<file path="config.mk">
export PLATFORM = asap7
export DESIGN_NAME = serial_add_ctrl
export DESIGN_NICKNAME = d
export VERILOG_FILES = /design/src/rtl/serial_add_pkg.sv /design/src/rtl/fa_cell.sv /design/src/rtl/serial_add_ctrl.sv
export SDC_FILE = /design/constraint.sdc
export NUM_CORES = 1
export LEC_CHECK = 0
export BUFFER_PORTS_ARGS = -buffer_cell BUFx4_ASAP7_75t_R
export CAP_MARGIN = 5
export CORE_MARGIN = 2.5
export CORE_UTILIZATION = 52
export CORNER = BC
export DETAILED_ROUTE_END_ITERATION = 12
export PLACE_DENSITY = 0.77
export SYNTH_ARGS = -nofsm -noshare
export SYNTH_HDL_FRONTEND = slang
export SYNTH_SLANG_ARGS = --single-unit
</file>
<file path="constraint.sdc">
# times in ps, capacitances in fF
create_clock -name clk -period 160 [get_ports clk]
set_input_delay 16 -clock clk [delete_from_list [all_inputs] [get_ports clk]]
set_output_delay 16 -clock clk [all_outputs]
set_load 2 [all_outputs]
</file>
<file path="src/rtl/serial_add_pkg.sv">
// Shared types and sizing helpers for the bit-serial adder sequencer.
package serial_add_pkg;

  typedef enum logic [1:0] {
    IDLE = 2'd0,
    RUN  = 2'd1,
    DONE = 2'd2
  } state_t;

  // Bit counter must be able to hold the value WIDTH itself.
  function automatic int cnt_width(input int width);
    return $clog2(width + 1);
  endfunction

  localparam int DEFAULT_WIDTH = 8;
  localparam int DEFAULT_CNT_W = cnt_width(DEFAULT_WIDTH);

endpackage

</file>
<file path="src/rtl/fa_cell.sv">
// Combinational 1-bit full adder assembled from two half-adder stages.
module fa_cell (
  input  logic a,
  input  logic b,
  input  logic cin,
  output logic sum,
  output logic cout
);

  logic s1;
  logic c1;
  logic c2;

  assign s1   = a ^ b;
  assign c1   = a & b;
  assign sum  = s1 ^ cin;
  assign c2   = s1 & cin;
  assign cout = c1 | c2;

endmodule

</file>
<file path="src/rtl/serial_add_ctrl.sv">
// Bit-serial adder sequencer: one shared fa_cell walks the operands LSB first.
// Define SERIAL_ADD_OVF_EN to add the signed-overflow output V.
module serial_add_ctrl
  import serial_add_pkg::*;
#(
  parameter int WIDTH = 8
) (
  input  logic             clk,
  input  logic             rst,
  input  logic             in_valid,
  output logic             in_ready,
  input  logic [WIDTH-1:0] A,
  input  logic [WIDTH-1:0] B,
  output logic             out_valid,
  input  logic             out_ready,
  output logic [WIDTH-1:0] S,
  output logic             C,
`ifdef SERIAL_ADD_OVF_EN
  output logic             V,
`endif
  output logic             busy
);

  localparam int CNT_W = cnt_width(WIDTH);
  localparam logic [CNT_W-1:0] CNT_LAST = CNT_W'(WIDTH);
  localparam logic [CNT_W-1:0] CNT_MSB  = CNT_W'(WIDTH - 1);

  state_t           state_reg;
  logic [WIDTH-1:0] a_sh_reg;
  logic [WIDTH-1:0] b_sh_reg;
  logic [WIDTH-1:0] sum_sh_reg;
  logic [WIDTH-1:0] sum_shift;
  logic [CNT_W-1:0] cnt_reg;
  logic             carry_reg;
  logic [WIDTH-1:0] s_reg;
  logic             c_reg;
  logic             in_ready_reg;
  logic             out_valid_reg;
  logic             busy_reg;
  logic             sum_bit;
  logic             cout_bit;
`ifdef SERIAL_ADD_OVF_EN
  logic             msb_cin_reg;
  logic             v_reg;
`endif

  fa_cell u_fa (
    .a   (a_sh_reg[0]),
    .b   (b_sh_reg[0]),
    .cin (carry_reg),
    .sum (sum_bit),
    .cout(cout_bit)
  );

  // New sum bit enters at the MSB so the LSB-first result lands in place.
  always_comb begin
    sum_shift            = sum_sh_reg >> 1;
    sum_shift[WIDTH-1]   = sum_bit;
  end

  always_ff @(posedge clk) begin
    if (rst) begin
      state_reg     <= IDLE;
      a_sh_reg      <= '0;
      b_sh_reg      <= '0;
      sum_sh_reg    <= '0;
      cnt_reg       <= '0;
      carry_reg     <= 1'b0;
      s_reg         <= '0;
      c_reg         <= 1'b0;
      in_ready_reg  <= 1'b1;
      out_valid_reg <= 1'b0;
      busy_reg      <= 1'b0;
`ifdef SERIAL_ADD_OVF_EN
      msb_cin_reg   <= 1'b0;
      v_reg         <= 1'b0;
`endif
    end else begin
      case (state_reg)
        IDLE: begin
          if (in_valid) begin
            a_sh_reg     <= A;
            b_sh_reg     <= B;
            sum_sh_reg   <= '0;
            carry_reg    <= 1'b0;
            cnt_reg      <= '0;
            state_reg    <= RUN;
            in_ready_reg <= 1'b0;
            busy_reg     <= 1'b1;
          end
        end
        RUN: begin
          if (cnt_reg == CNT_LAST) begin
            // All bits consumed: publish the result on the transition edge.
            state_reg     <= DONE;
            s_reg         <= sum_sh_reg;
            c_reg         <= carry_reg;
            out_valid_reg <= 1'b1;
`ifdef SERIAL_ADD_OVF_EN
            v_reg         <= msb_cin_reg ^ carry_reg;
`endif
          end else begin
            a_sh_reg   <= a_sh_reg >> 1;
            b_sh_reg   <= b_sh_reg >> 1;
            sum_sh_reg <= sum_shift;
            carry_reg  <= cout_bit;
            cnt_reg    <= cnt_reg + CNT_W'(1);
`ifdef SERIAL_ADD_OVF_EN
            if (cnt_reg == CNT_MSB) begin
              msb_cin_reg <= carry_reg;
            end
`endif
          end
        end
        DONE: begin
          if (out_ready) begin
            state_reg     <= IDLE;
            out_valid_reg <= 1'b0;
            busy_reg      <= 1'b0;
            in_ready_reg  <= 1'b1;
          end
        end
        default: begin
          state_reg     <= IDLE;
          out_valid_reg <= 1'b0;
          busy_reg      <= 1'b0;
          in_ready_reg  <= 1'b1;
        end
      endcase
    end
  end

  assign in_ready  = in_ready_reg;
  assign out_valid = out_valid_reg;
  assign busy      = busy_reg;
  assign S         = s_reg;
  assign C         = c_reg;
`ifdef SERIAL_ADD_OVF_EN
  assign V         = v_reg;
`endif

endmodule

</file>
<file path="asap7_excerpts/config.mk">
# Some lines of asap7/config.mk
# The design's config.mk overrides what is set with ?=.
export DONT_USE_CELLS          = *x1p*_ASAP7* *xp*_ASAP7*
export DONT_USE_CELLS          += SDF* ICG*
export MIN_ROUTING_LAYER       ?= M2
export MIN_CLK_ROUTING_LAYER   ?= M4
export MAX_ROUTING_LAYER       ?= M7
</file>
<file path="asap7_excerpts/tech.lef">
# Some lines of asap7/lef/asap7_tech_1x_201209.lef
LAYER M2
  TYPE ROUTING ;
  DIRECTION HORIZONTAL ;
  WIDTH 0.018 ;
  PITCH 0.045 0.036 ;
END M2
LAYER M3
  TYPE ROUTING ;
  DIRECTION VERTICAL ;
  PITCH 0.036 ;
  WIDTH 0.018 ;
END M3
LAYER M4
  TYPE ROUTING ;
  DIRECTION HORIZONTAL ;
  PITCH 0.048 ;
  WIDTH 0.024 ;
END M4
LAYER M5
  TYPE ROUTING ;
  DIRECTION VERTICAL ;
  PITCH 0.048 ;
  WIDTH 0.024 ;
END M5
LAYER M6
  TYPE ROUTING ;
  DIRECTION HORIZONTAL ;
  PITCH 0.064 ;
  WIDTH 0.032 ;
END M6
LAYER M7
  TYPE ROUTING ;
  DIRECTION VERTICAL ;
  PITCH 0.064 ;
  WIDTH 0.032 ;
  TYPE ROUTING ;
  DIRECTION VERTICAL ;
END M7
# Some lines of asap7/lef/asap7sc7p5t_28_R_1x_220121a.lef
SITE asap7sc7p5t
  CLASS CORE ;
  SIZE 0.054 BY 0.270 ;
END asap7sc7p5t
</file>
<file path="asap7_excerpts/setRC.tcl">
# Some lines of asap7/setRC.tcl
# Resistance in kohm and capacitance in fF, per um of wire. Final timing uses extracted values instead.
set_layer_rc -layer M2 -resistance 4.62311E-02 -capacitance 1.84542E-01
set_layer_rc -layer M3 -resistance 3.63251E-02 -capacitance 1.53955E-01
set_layer_rc -layer M4 -resistance 2.03083E-02 -capacitance 1.89434E-01
set_layer_rc -layer M5 -resistance 1.93005E-02 -capacitance 1.71593E-01
set_layer_rc -layer M6 -resistance 1.18619E-02 -capacitance 1.76146E-01
set_layer_rc -layer M7 -resistance 1.25311E-02 -capacitance 1.47030E-01
set_wire_rc -signal -resistance 3.23151E-02 -capacitance 1.73323E-01
set_wire_rc -clock -resistance 5.13971E-02 -capacitance 1.44549E-01
</file>
<file path="asap7_excerpts/cells.lib">
/* An excerpt, not the whole library; the values are those that the flow read. It holds, for a
   selection of cell families, the type with the most total area after synthesis of the first run.
   It also covers part of the worst setup path after layout of the first run. Delay tables are given
   for some arcs of that path. Units and nominal conditions, the same in each file, are given once.
   Everything else is left out. */
/* asap7/lib/NLDM/asap7sc7p5t_AO_RVT_FF_nldm_211120.lib.gz */
library (asap7sc7p5t_AO_RVT_FF_nldm_211120) {
  delay_model : table_lookup;
  capacitive_load_unit (1,ff);
  leakage_power_unit : "1pW";
  time_unit : "1ps";
  voltage_unit : "1V";
  nom_temperature : 0;
  nom_voltage : 0.77;
  operating_conditions (PVT_0P77V_0C) {
    process : 1;
    temperature : 0;
    voltage : 0.77;
  }
  lu_table_template (delay_template_7x7_x1) {
    variable_1 : input_net_transition;
    variable_2 : total_output_net_capacitance;
  }
  cell (AO21x2_ASAP7_75t_R) {
    area : 0.10206;
    pin (Y) {
      direction : output;
      function : "(A1 * A2) + (B)";
      timing () {
        related_pin : "A1";
        timing_sense : positive_unate;
        timing_type : combinational;
        cell_fall (delay_template_7x7_x1) {
          index_1 ("5, 10, 20, 40, 80, 160, 320");
          index_2 ("1.44, 2.88, 5.76, 11.52, 23.04, 46.08, 92.16");
          values ( \
            "17.4642, 19.9547, 24.0612, 31.2954, 44.8881, 71.6422, 124.978", \
            "18.8676, 21.3542, 25.482, 32.7247, 46.3245, 73.0782, 126.416", \
            "22.0523, 24.496, 28.6071, 35.6786, 49.2784, 76.0168, 129.349", \
            "27.2385, 29.7824, 33.9619, 41.2392, 54.9537, 81.4505, 134.983", \
            "34.4954, 37.1322, 41.4537, 48.817, 62.4868, 89.2844, 142.636", \
            "44.6912, 47.6139, 52.1209, 59.649, 73.3879, 100.202, 153.628", \
            "60.3212, 63.6325, 68.6304, 76.3654, 90.4122, 117.071, 170.518" \
          );
        }
      }
    }
    pin (A1) {
      direction : input;
      capacitance : 0.619635;
    }
    pin (A2) {
      direction : input;
      capacitance : 0.635558;
    }
    pin (B) {
      direction : input;
      capacitance : 0.635811;
    }
  }
  cell (AOI221x1_ASAP7_75t_R) {
    area : 0.20412;
    leakage_power () {
      value : 61.2019;
    }
    pin (Y) {
      direction : output;
      function : "(!A1 * !B1 * !C) + (!A1 * !B2 * !C) + (!A2 * !B1 * !C) + (!A2 * !B2 * !C)";
    }
    pin (A1) {
      direction : input;
      capacitance : 0.975663;
    }
    pin (A2) {
      direction : input;
      capacitance : 0.929709;
    }
    pin (B1) {
      direction : input;
      capacitance : 0.978058;
    }
    pin (B2) {
      direction : input;
      capacitance : 0.937198;
    }
    pin (C) {
      direction : input;
      capacitance : 0.953341;
    }
  }
}
/* asap7/lib/NLDM/asap7sc7p5t_SIMPLE_RVT_FF_nldm_211120.lib.gz */
library (asap7sc7p5t_SIMPLE_RVT_FF_nldm_250407) {
  lu_table_template (delay_template_7x7) {
    variable_1 : input_net_transition;
    variable_2 : total_output_net_capacitance;
  }
  cell (AND3x1_ASAP7_75t_R) {
    area : 0.08748;
    cell_leakage_power : 64.4823;
    leakage_power () {
      value : 64.4823;
    }
    pin (Y) {
      direction : output;
      function : "(A * B * C)";
    }
    pin (A) {
      direction : input;
      capacitance : 0.653322;
    }
    pin (B) {
      direction : input;
      capacitance : 0.612447;
    }
    pin (C) {
      direction : input;
      capacitance : 0.645417;
    }
  }
  cell (OR3x2_ASAP7_75t_R) {
    area : 0.10206;
    pin (Y) {
      direction : output;
      function : "(A) + (B) + (C)";
      timing () {
        related_pin : "B";
        timing_sense : positive_unate;
        timing_type : combinational;
        cell_fall (delay_template_7x7) {
          index_1 ("5, 10, 20, 40, 80, 160, 320");
          index_2 ("1.44, 2.88, 5.76, 11.52, 23.04, 46.08, 92.16");
          values ( \
            "23.9023, 26.8267, 31.5432, 39.4717, 53.6361, 80.7003, 134.334", \
            "24.965, 27.8852, 32.607, 40.5387, 54.7085, 81.7863, 135.418", \
            "27.2098, 30.1221, 34.8466, 42.7785, 56.9524, 84.0419, 137.67", \
            "31.377, 34.3458, 39.1263, 47.0778, 61.2802, 88.3873, 141.991", \
            "37.87, 40.9262, 45.8467, 53.9963, 68.4202, 95.6369, 149.232", \
            "48.1023, 51.3454, 56.4928, 64.7899, 79.3269, 106.657, 160.408", \
            "64.4479, 68.0027, 73.5497, 82.2485, 97.0238, 124.364, 178.1" \
          );
        }
      }
    }
    pin (A) {
      direction : input;
      capacitance : 0.654571;
    }
    pin (B) {
      direction : input;
      capacitance : 0.613134;
    }
    pin (C) {
      direction : input;
      capacitance : 0.643408;
    }
  }
}
/* asap7/lib/NLDM/asap7sc7p5t_SEQ_RVT_FF_nldm_220123.lib */
library (asap7sc7p5t_SEQ_RVT_FF_nldm_220123) {
  cell (DFFHQNx1_ASAP7_75t_R) {
    area : 0.2916;
    leakage_power () {
      value : 150.698;
    }
    pin (QN) {
      direction : output;
      function : "IQN";
    }
    pin (CLK) {
      direction : input;
      capacitance : 0.52201;
    }
    pin (D) {
      direction : input;
      capacitance : 0.62135;
    }
    ff (IQN,IQNN) {
      clocked_on : "CLK";
      next_state : "!D";
    }
  }
}
</file>
Yosys cells after proc, flatten, opt, wreduce, memory -nomap -nowiden
Cells that the tools add are included.
- register bits after elaboration: 43
- input bits: 20
- output and inout port bits: 12
- word-level logic and storage cells: 59
- multiplexer cells: 26
- add/subtract/negate cells: 1
- bitwise operators: 7
- reductions and logical operators: 7
- equality and inequality tests: 7
- operator list (operator ; count):
    $mux W8 ; 6
    $pmux W8 S2 ; 3
    $reduce_and A3 Y1 ; 4
    $pmux W1 S3 ; 3
    $mux W4 ; 2
    $ne A2 B2 Y1 const B ; 4
    $pmux W4 S2 ; 1
    $mux W1 ; 6
    $mux W2 ; 3
    $pmux W2 S3 ; 1
    $add A4 B1 Y4 const B ; 1
    $eq A4 B4 Y1 const B ; 1
    $and A1 B1 Y1 ; 2
    $eq A2 B1 Y1 const B ; 1
    $eq A2 B2 Y1 const B ; 1
    $logic_not A2 Y1 ; 1
    $not A1 Y1 ; 2
    $pmux W1 S2 ; 1
    $reduce_and A2 Y1 ; 1
    $reduce_bool A2 Y1 ; 1
    $xor A1 B1 Y1 ; 2
    $or A1 B1 Y1 ; 1

Logic depth before layout (Yosys ltp)
Gate-level depths: netlist of the first run.
- word-level depth: 5
- gate-level depth with buffers: 6
- depth with buffers taken out: 4

Hierarchy
Synthesis of the first run repeated with hierarchy kept, for this count alone.
- cells, all modules: 257
- area total of the unflattened synthesis: 32.718 sq um
- modules (own cells, without submodules) (module ; area each (sq um) ; instances ; seq. area each (sq um) ; cells an instance):
    serial_add_ctrl ; 32.368 ; 1 ; 12.539 ; 254
    fa_cell ; 0.350 ; 1 ; 0.000 ; 3

Least setup slack after synthesis of the first run
Ideal clock, no wire load.
- path kind: register -> register
- from: register state_reg[0]
- to: register sum_sh_reg[5]
- library setup time: 15.1 ps
- data required time: 144.9 ps
- path buffers: 1
- period minus slack after synthesis: 164.4 ps
- arrival time: 149.4 ps
- slack: -4.4 ps
- cell stages (with the launch flop): 6
- cell sequence: DFFHQNx1 -> INVx2 -> NAND2x1 -> BUFx2 -> OA211x2 -> OA21x2
- cells in the longest elaborated chain, start to end: 3
- elaborated cells between the ends (all ways): 7
- those cells by class: eq/ne (3); mux (1); reduce/logical (3)
- RTL lines (item ; RTL line ; RTL):
    start: declaration ; serial_add_ctrl.sv:28 ; state_t state_reg;
    start signal: assignment ; serial_add_ctrl.sv:63 ; state_reg <= IDLE;
    start signal: assignment ; serial_add_ctrl.sv:87 ; state_reg <= RUN;
    start signal: assignment ; serial_add_ctrl.sv:95 ; state_reg <= DONE;
    $eq A2 B1 Y1 or $logic_not A2 Y1 (tied branches) ; serial_add_ctrl.sv:79 ; case (state_reg)
    $ne A2 B2 Y1 (no source line) or $reduce_bool A2 Y1 (tied branches) ; -- ;
    $reduce_and A3 Y1 (no source line) ; -- ;
    end signal: assignment ; serial_add_ctrl.sv:105 ; sum_sh_reg <= sum_shift;
    end: declaration ; serial_add_ctrl.sv:31 ; logic [WIDTH-1:0] sum_sh_reg;
Parallel ways exist; a longest one is shown, timed or not.
A chain may end at the register's enable or synchronous reset.

Worst setup path after layout of the first run
- from: register cnt_reg[1]
- to: register b_sh_reg[2]
- cells in the longest elaborated chain, start to end: 3
- RTL lines (item ; RTL line ; RTL):
    start: declaration ; serial_add_ctrl.sv:33 ; logic [CNT_W-1:0] cnt_reg;
    start signal: assignment ; serial_add_ctrl.sv:107 ; cnt_reg <= cnt_reg + CNT_W'(1);
    $eq A4 B4 Y1 ; serial_add_ctrl.sv:93 ; if (cnt_reg == CNT_LAST) begin
    $ne A2 B2 Y1 (no source line) ; -- ;
    $reduce_and A3 Y1 (no source line) ; -- ;
    end signal: assignment ; serial_add_ctrl.sv:104 ; b_sh_reg <= b_sh_reg >> 1;
    end: declaration ; serial_add_ctrl.sv:30 ; logic [WIDTH-1:0] b_sh_reg;
Every way passes these cells.

The excerpt's cells in the synthesized netlist of the first run
- instances and area (cell type ; count ; area of all instances (sq um)):
    DFFHQNx1 ; 43 ; 12.539
    AOI221x1 ; 14 ; 2.858
    AND3x1 ; 28 ; 2.449
    OR3x2 ; 1 ; 0.102
    other types (23) ; 165 ; 14.259
    total ; 251 ; 32.207

Cell delays on the worst setup path of the routed design of the first run
Loads are pin plus wire capacitance. Wire resistance can move a delay away from a plain table lookup.
- path kind: register -> register
- clock arrival at the launching flip-flop: 40.7 ps
- arcs (cell type ; arc ; edges ; input wire delay (ps) ; slew at the input (ps) ; load capacitance (fF) ; cell delay (ps) ; output arrival (ps)):
    DFFHQNx1 ; CLK to QN ; rise to rise ; 0.0 ; 30.6 ; 3.56 ; 50.6 ; 91.3
    NAND2x2 ; A to Y ; rise to fall ; 0.4 ; 30.5 ; 1.90 ; 8.9 ; 100.6
    OR3x2 ; B to Y ; fall to fall ; 0.1 ; 11.2 ; 4.02 ; 29.8 ; 130.5
    AO21x2 ; A1 to Y ; fall to fall ; 0.5 ; 17.8 ; 3.12 ; 24.1 ; 155.0
    BUFx6f ; A to Y ; fall to fall ; 0.2 ; 12.5 ; 9.31 ; 16.6 ; 171.8
    AOI221x1 ; A2 to Y ; fall to rise ; 2.2 ; 14.2 ; 0.95 ; 13.3 ; 187.3
- arrival time: 187.4 ps
- data required time: 189.2 ps
- slack: 1.8 ps

==> qor.csv, run 1 <==
stage;metric;value;unit
run_status;outcome;finished clean;
die;io pins;32;
hold_path;Worst Hold Path EP;b_sh_reg[7];
clock_network;CTS tree;built;
drt;drt total wl;572;µm
power_and_ir_drop;Peak VDD IR;6600;µV
setup_path;CP arrival;187;ps
die;core box area;59.2;µm²
setup_path;peak fanout along the critical path;8;
die;Core Rows;28;
setup_path;Critical Path RT;189;ps
cells_and_area;most frequent cells in the layout;INVx1, DFFHQNx1, BUFx4;
drt;Wirelength per Cell;1.63;µm
clock_network;root buffer cell;BUFx2;
logic_synthesis;syn_nets;272;
logic_synthesis;Syn Std Cell Area;32.2;µm²
global_routing;first-pass GRT wire length;908;µm
setup_path;reg2reg setup slack;2;ps
drt;Iter 0 DRT Violations;76;
clock_network;register clock-pin slew on the reported worst setup and hold paths;31;ps
place;dpl cell area;36.8;µm²
hold_path;hold path depth;3;
setup_path;startpoint types;flop;
setup_path;Critical Path End Type;flop;
sta;fmax;6.32;GHz
job;Max Cap Viol;0;
clock_network;clock sinks;43;
power_and_ir_drop;Overall Power;977;µW
cells_and_area;share of layout cells above drive strength 1;40.5;%
logic_synthesis;synthesized area per cell;0.128;µm²
clock_network;cts bufs inserted;5;
sta;Worst Max-Slew Pin Slew;46.1;ps
setup_path;reg2reg end;b_sh_reg[2];
sta;Finish-stage setup viols;0;
cells_and_area;NumNets Final;316;
logic_synthesis;Seq cells post-synth;43;
cells_and_area;commonest non-fill, non-tap cell in the layout;INVx1;
cells_and_area;area grow syn2layout;19.1;%
cells_and_area;Fillers;284;
drt;Via density;6.23;
logic_synthesis;sequential area share after synthesis;38.9;%
clock_network;Clock Latency Late Sink;42;ps
setup_path;Worst R2R Start;cnt_reg[1];
sta;final clock skew;4.84;ps
logic_synthesis;synth unique cells;27;
logic_synthesis;Post-Syn Instances;251;
place;Final Wtd Congestion;0.498;
logic_synthesis;Synth warnings;1;
sta;Final Critical Period;158;ps
place;number of I/O port buffers;31;
sta;Hold Vio Cnt, Final;0;
sta;relative slew slack;85.6;%
power_and_ir_drop;pwr/cell area;25500;nW/µm²
die;Die Height;12.9;µm
global_routing;gr ovfl total;0;
setup_path;CP Class;reg2reg;
cells_and_area;diode count;0;
drt;Pre-antenna DRT Iters;2;
global_routing;total track usage;4.13;%
drt;DRC;0;
cells_and_area;post-route cell area;38.4;µm²
sta;Total Neg Setup Slack;0;ps
die;Die X;12.9;µm
clock_network;clock buffer depth;2;
power_and_ir_drop;Pleak;25.3;nW
place;Post-DP HPWL;415;µm
hold_path;Worst Hold Launch;rst;
drt;Post-DRT Antenna Nets;0;
global_routing;pin count of the biggest net entering global routing;30;
cells_and_area;final core occ;64.8;%
die;die area;166;µm²
logic_synthesis;Most used DFF post-synth;DFFHQNx1;
drt;vias;2194;
sta;Period Utilization, post-route;98.9;%
hold_path;Worst Hold Class;in2reg;
global_routing;vias in the first global route;1966;
setup_path;r2r worst-path depth;5;
sta;RSZ-0062 raised after global routing;yes;
die;Initial Utilization;54.4;%
sta;max-slew violations;0;
clock_network;# H-tree levels;2;
logic_synthesis;asr flop ratio synth;0;%
-- final cells by class --
cell class | instances | area [µm²] | share of cell area [%]
Multi-Input combinational cell | 144 | 15.6 | 40.6
Sequential cell | 43 | 12.6 | 32.8
Timing Repair Buffer | 57 | 5.85 | 15.2
Inverter | 44 | 1.97 | 5.13
Tap cell | 56 | 1.63 | 4.26
Clock buffer | 6 | 0.598 | 1.56
Clock inverter | 2 | 0.175 | 0.456
-- repair_timing --
| action | 4_1_cts | 5_1_grt |
|---|---|---|
| pin swaps | 0 | 9 |
| setup endpoints to repair | 2 | 29 |
| endpoints found under the hold margin | 8 | 0 |
| cloned | 0 | 2 |
| resized for setup | 1 | 3 |
| hold buffers | 3 | 0 |
| setup buffers | 0 | 3 |
-- where the power goes --
group          leakage, nW  switching [mW]  total, mW  internal [mW]
clock                0.576           0.145      0.239         0.0945
combinational         17.6           0.128      0.266          0.138
sequential            7.07          0.0199      0.472          0.452
-- how the worst max path moves through the flow --
stage,depth (start not counted),end,start
floorplan,5,sum_sh_reg[5],state_reg[0]
global placement,5,sum_sh_reg[6],state_reg[1]
detailed placement,5,sum_sh_reg[3],state_reg[1]
CTS,5,b_sh_reg[2],state_reg[1]
global route,5,b_sh_reg[2],cnt_reg[1]
finish,5,b_sh_reg[2],cnt_reg[1]
-- Yosys cell counts (all sizes together), types with 2 or more instances --
cell,number,share of area (%)
INV,44,6.1
DFFHQN,43,39
AND3,28,7.6
AO21,21,5.7
BUF,20,6.7
NAND2,18,5.1
OA211,17,6.2
AND2,15,4.3
AOI221,14,8.9
OA21,12,3.8
AOI21,5,1.8
OR3,4,1.1
OR2,3,0.81
OR5,2,0.72
-- critical path, cell delays in order (launching register included) --
cell and delay [ps]:
DFFHQNx1 51, NAND2x2 9, OR3x2 30, AO21x2 24, BUFx6f 17, AOI221x1 13
-- per-stage QoR --
step	setup slack (ps)	hold WS, ps	std cells
finish	1.77	2.14	352
floorplan	-4.41	20.8	251
detailed placement	-0.273	35.6	336
CTS	1.39	1.28	347
global route	-2.76	1.37	352
global placement	1.76	35.8	336
-- layer usage --
| metal | wire (µm) | track usage (%) | part of all wire (%) | vias up |
|---|---|---|---|---|
| M7 | 0 | 0 | 0 | - |
| M6 | 0 | 0 | 0 | 0 |
| M5 | 14 | 1.01 | 2.4 | 0 |
| M4 | 53 | 2.24 | 9.3 | 16 |
| M3 | 271 | 7.79 | 47 | 87 |
| M2 | 232 | 9.08 | 41 | 1156 |
| M1 | - | - | - | 935 |
-- cells by family (layout without fill, tap and decap cells) --
family	count (synthesis)	in the layout	share of synthesized area, %
flip-flops	43	43	38.9
AO/OA/AOI/OAI	71	71	27.3
adder cells (fa/ha/maj)	1	1	0.634
AND/OR/NAND/NOR	72	72	20.4
buffers and inverters	64	109	12.8
No activity file was read; power rests on OpenSTA's default activity.
==> run 2, diff against run 1 <==
Settings changed: ABC_AREA from default to 1, CORE_UTILIZATION 52 to 58, PLACE_DENSITY 0.77 to 0.81.
Clock period 160 ps to 170 ps, I/O delays scaled along.
==> qor.csv, run 2 <==
stage;metric;value;unit
setup_path;Critical Path End Type;flop;
place;Placed Cells;347;
sta;Hold Vio Cnt, Final;0;
logic_synthesis;Yosys top cell area share;39.2;%
drt;Pre-antenna DRT Iters;4;
clock_network;root buffer cell;BUFx2;
logic_synthesis;largest area contributor in the netlist;DFFHQNx1;
place;Post-DP HPWL;411;µm
cells_and_area;most frequent cells in the layout;NAND2x1, INVx1, DFFHQNx1;
cells_and_area;final cell count without fillers;360;
job;Max Cap Viol;0;
global_routing;pin count of the biggest net entering global routing;28;
logic_synthesis;count leader, synth;NAND2x1;
clock_network;clock sinks;43;
drt;Via density;5.62;
sta;Worst Max-Slew Pin Slew;56.1;ps
logic_synthesis;Most used DFF post-synth;DFFHQNx1;
sta;Finish-stage setup viols;0;
die;Core Rows;26;
place;number of I/O port buffers;31;
setup_path;startpoint types;flop;
logic_synthesis;Synth warnings;1;
global_routing;first-pass GRT wire length;884;µm
logic_synthesis;sequential area share after synthesis;39.2;%
drt;drt total wl;530;µm
logic_synthesis;synth top area cells;DFFHQNx1, NAND2x1, AOI21x1, OAI21x1, INVx1;
drt;Post-DRT Antenna Nets;0;
setup_path;CP arrival;195;ps
logic_synthesis;synth unique cells;26;
clock_network;cts bufs inserted;5;
global_routing;gr ovfl total;0;
sta;max-slew violations;0;
hold_path;Worst Hold Class;in2reg;
logic_synthesis;Post-Syn Instances;258;
logic_synthesis;leading cell types by count after synthesis;NAND2x1, INVx1, DFFHQNx1;
die;core box area;51.6;µm²
power_and_ir_drop;pwr/cell area;24900;nW/µm²
drt;Wirelength per Cell;1.47;µm
setup_path;CP Class;reg2reg;
sta;Period Utilization, post-route;98.3;%
cells_and_area;NumNets Final;328;
clock_network;CTS tree;built;
power_and_ir_drop;Pleak;24.4;nW
power_and_ir_drop;Peak VDD IR;7840;µV
clock_network;# H-tree levels;2;
logic_synthesis;synthesized area per cell;0.124;µm²
power_and_ir_drop;Overall Power;975;µW
global_routing;vias in the first global route;1992;
clock_network;clock buffer depth;2;
clock_network;Clock Latency Late Sink;41;ps
sta;Final Critical Period;167;ps
place;Final Wtd Congestion;0.516;
setup_path;r2r worst-path depth;7;
setup_path;peak fanout along the critical path;19;
cells_and_area;final core occ;76.0;%
clock_network;register clock-pin slew on the reported worst setup and hold paths;29;ps
sta;final clock skew;3.93;ps
cells_and_area;commonest non-fill, non-tap cell in the layout;NAND2x1;
logic_synthesis;Syn Std Cell Area;32.0;µm²
drt;DRC;0;
cells_and_area;Fillers;272;
die;Initial Utilization;62.1;%
run_status;outcome;finished clean;
die;Die X;12.4;µm
setup_path;Critical Path RT;198;ps
die;io pins;32;
drt;vias;2024;
drt;Iter 0 DRT Violations;22;
cells_and_area;diode count;0;
sta;fmax;5.98;GHz
logic_synthesis;syn_nets;279;
sta;relative slew slack;82.5;%
cells_and_area;area grow syn2layout;22.3;%
sta;RSZ-0062 raised after global routing;yes;
hold_path;hold path depth;4;
logic_synthesis;asr flop ratio synth;0;%
die;Die Height;12.4;µm
cells_and_area;share of layout cells above drive strength 1;25.0;%
die;die area;154;µm²
global_routing;total track usage;4.37;%
logic_synthesis;Seq cells post-synth;43;
run 2: changes by cell type in the layout (fill, tap and decap cells not counted), moves of 9 or more:
| cell | change |
|---|---|
| AND2x2 | -12 |
| AND3x1 | -27 |
| AO21x1 | -18 |
| AOI21x1 | +32 |
| AOI221x1 | -14 |
| NAND2x1 | +51 |
| OA211x2 | -17 |
| OA21x2 | -9 |
| OAI21x1 | +25 |
run 2: cell families after synthesis:
| kind of cell | count (synthesis) | synth area share (%) |
|---|---|---|
| AOI/OAI and AO/OA | 70 | 25.5 |
| DFF | 43 | 39.2 |
| adders and majority gates | 1 | 0.638 |
| and+or+nand+nor | 84 | 24.0 |
| buffers and inverters | 60 | 10.7 |
run 2: cell type report:
class / count / area, µm² / share of cell area (%)
repair buffers: 54 / 5.76 / 14.7
inverters: 48 / 2.17 / 5.55
flip-flops and latches: 43 / 12.5 / 32.0
well taps: 52 / 1.52 / 3.87
clock buffers: 8 / 1.11 / 2.83
multi-input cells: 155 / 16.1 / 41.0
run 2: repair_timing:
action | 4_1_cts | 5_1_grt
resized for setup | 0 | 4
hold buffers | 4 | 0
endpoints found under the hold margin | 12 | 0
setup buffers | 0 | 2
endpoints found under the setup margin | 0 | 15
run 2: worst paths after layout:
kind / from / end / slack [ps]
max: state_reg[1] / a_sh_reg[1] / 3
max reg2reg: state_reg[1] / a_sh_reg[1] / 3
min: A[7] / a_sh_reg[7] / 4
min reg2reg: S[2] / S[2] / 37
run 2: power by group:
part           internal (mW)  switching (mW)  total [mW]
sequential             0.414          0.0158       0.430
clock                  0.165           0.129       0.295
combinational          0.104           0.146       0.250
total                  0.684           0.291       0.975
run 2: layer usage:
metal / global-route usage (%) / wire length [µm]
M7: 0 / 0
M6: 0 / 0
M5: 1.76 / 27
M4: 2.20 / 49
M3: 8.00 / 246
M2: 9.43 / 206
run 2: stage by stage:
stage               setup slack (ps)  setup TNS [ps]  area, µm²  hold WS (ps)
global placement                8.85               0       37.4          35.2
finish                          2.84               0       39.2          3.71
CTS                             1.51               0       38.8          2.28
detailed placement              6.55               0       37.4          36.2
floorplan                       2.43               0       32.0          18.5
global route                   -2.16           -7.84       39.2          1.14
run 2: worst max-delay path: stages, from the launching register on:
cell	delay, ps
DFFHQNx1	45
INVx3	9
BUFx6f	15
OR3x1	25
NAND2x2	16
BUFx12f	18
NAND2x1	10
AOI21x1	9
==> run 3, diff against run 2 <==
Settings changed: CTS_CLUSTER_DIAMETER from default to 8, MAX_ROUTING_LAYER from default to M5, REMOVE_ABC_BUFFERS from default to 1.
==> qor.csv, run 3 (synthesis results as in run 2) <==
stage;metric;value;unit
run_status;outcome;finished clean;
clock_network;CTS tree;built;
power_and_ir_drop;Pleak;23.0;nW
global_routing;gr ovfl total;0;
drt;DRC;0;
job;Max Cap Viol;0;
sta;Final Critical Period;162;ps
sta;Period Utilization, post-route;95.6;%
setup_path;CP arrival;192;ps
drt;vias;1981;
die;Die X;12.4;µm
global_routing;M4 usage;2.49;%
drt;Wirelength per Cell;1.38;µm
drt;routed wl M4;51;µm
drt;WL M2;188;µm
drt;drt total wl;489;µm
place;Placed Cells;343;
setup_path;Critical Path End Type;flop;
die;Core Rows;26;
place;Final Wtd Congestion;0.540;
clock_network;# H-tree levels;2;
sta;final clock skew;3.12;ps
setup_path;peak fanout along the critical path;19;
sta;Worst Max-Slew Pin Slew;72.7;ps
global_routing;GRT Max-Usage Layer;M2;
hold_path;Worst Hold Class;in2reg;
clock_network;clock sinks;43;
power_and_ir_drop;Peak VDD IR;6030;µV
setup_path;crit path cell chain;INVx2 > NAND2x1 > OAI21x1 > NAND2x2 > BUFx6f > NAND2x1 > AOI21x1;
global_routing;total track usage;5.39;%
clock_network;cts bufs inserted;5;
clock_network;clock buffer depth;2;
die;core box area;51.6;µm²
cells_and_area;Fillers;280;
cells_and_area;final cell count without fillers;354;
sta;Hold Vio Cnt, Final;0;
global_routing;grt M3 use;7.60;%
sta;relative slew slack;77.3;%
drt;Iter 0 DRT Violations;47;
place;Post-DP HPWL;381;µm
global_routing;first-pass GRT wire length;843;µm
clock_network;Setup Buffers After CTS;0;
clock_network;root buffer cell;BUFx2;
die;Initial Utilization;62.1;%
place;number of I/O port buffers;31;
global_routing;pin count of the biggest net entering global routing;27;
setup_path;startpoint types;flop;
clock_network;Clock Latency Late Sink;39;ps
drt;Via density;5.60;
drt;routed length on M3;221;µm
setup_path;cell mode on critical path;NAND2x1;
sta;fmax;6.15;GHz
die;io pins;32;
cells_and_area;commonest non-fill, non-tap cell in the layout;NAND2x1;
cells_and_area;most frequent cells in the layout;NAND2x1, INVx1, DFFHQNx1;
setup_path;Slowest cell on crit path;DFFHQNx1;
global_routing;vias in the first global route;1966;
die;die area;154;µm²
sta;Total Neg Setup Slack;0;ps
sta;Finish-stage setup viols;0;
cells_and_area;NumNets Final;323;
setup_path;Max stage delay on crit path;48;ps
drt;Pre-antenna DRT Iters;2;
cells_and_area;diode count;0;
die;Die Height;12.4;µm
setup_path;CP Class;reg2reg;
cells_and_area;share of layout cells above drive strength 1;23.5;%
cells_and_area;area grow syn2layout;18.2;%
clock_network;register clock-pin slew on the reported worst setup and hold paths;27;ps
power_and_ir_drop;pwr/cell area;22900;nW/µm²
global_routing;M2 Use GR;8.31;%
drt;Post-DRT Antenna Nets;0;
sta;max-slew violations;0;
setup_path;Critical Path RT;199;ps
==> run 3: cell types whose count changed in the layout (fill, tap and decap cells not counted), sizes merged <==
cell	change
BUF	-6
==> run 3: metrics by stage <==
stage | cell area (µm²) | utilization, % | hold WS, ps | power (mW) | worst slack (ps)
CTS | 37.8 | 73.3 | 3.21 | 0.869 | 0.587
floorplan | 30.8 | - | 11.7 | 0.606 | -54.7
global route | 37.8 | 73.4 | 2.09 | 0.889 | -0.0151
finish | 37.8 | 73.4 | 4.45 | 0.866 | 7.51
detailed placement | 36.8 | 71.4 | 35.6 | 0.665 | 0.143
global placement | 36.8 | 71.4 | 35.0 | 0.664 | 2.54
==> run 3: power breakdown <==
part / total [mW] / internal [mW] / switching, mW
Clock: 0.214 / 0.0938 / 0.120
Sequential: 0.429 / 0.414 / 0.0153
Combinational: 0.222 / 0.0818 / 0.140
==> run 3: final timing paths <==
check             start           to  depth (start not counted)  slack, ps
max reg2reg  cnt_reg[3]  b_sh_reg[2]                          7          8
max          cnt_reg[3]  b_sh_reg[2]                          7          8
min reg2reg        S[6]         S[6]                          1         37
min                B[7]  b_sh_reg[7]                          4          4
==> run 3: critical path: cells and delay by family (launching register included) <==
| kind | cells | cell delay [ps] |
|---|---|---|
| AO/OA/AOI/OAI | 2 | 25 |
| buffers and inverters | 2 | 32 |
| AND/OR/NAND/NOR | 3 | 42 |
| flip-flops | 1 | 48 |
==> run 3: layout make-up <==
class	count	area, µm²	area share [%]
Timing Repair Buffer	49	4.80	12.7
Inverter	48	2.20	5.82
Multi-Input combinational cell	155	16.1	42.5
Sequential cell	43	12.5	33.1
Tap cell	52	1.52	4.01
Clock buffer	7	0.714	1.89
==> run 3: repair_timing <==
item	in CTS	in global routing
hold buffers	4	0
setup endpoints to repair	0	26
hold endpoints to repair	13	0
resized for setup	0	2
==> run 3: routing by layer <==
metal	part of all wire, %	up-vias
M1	-	877
M2	38	1018
M3	45	63
M4	10	23
M5	5.5	0
M6	0	0
M7	0	-
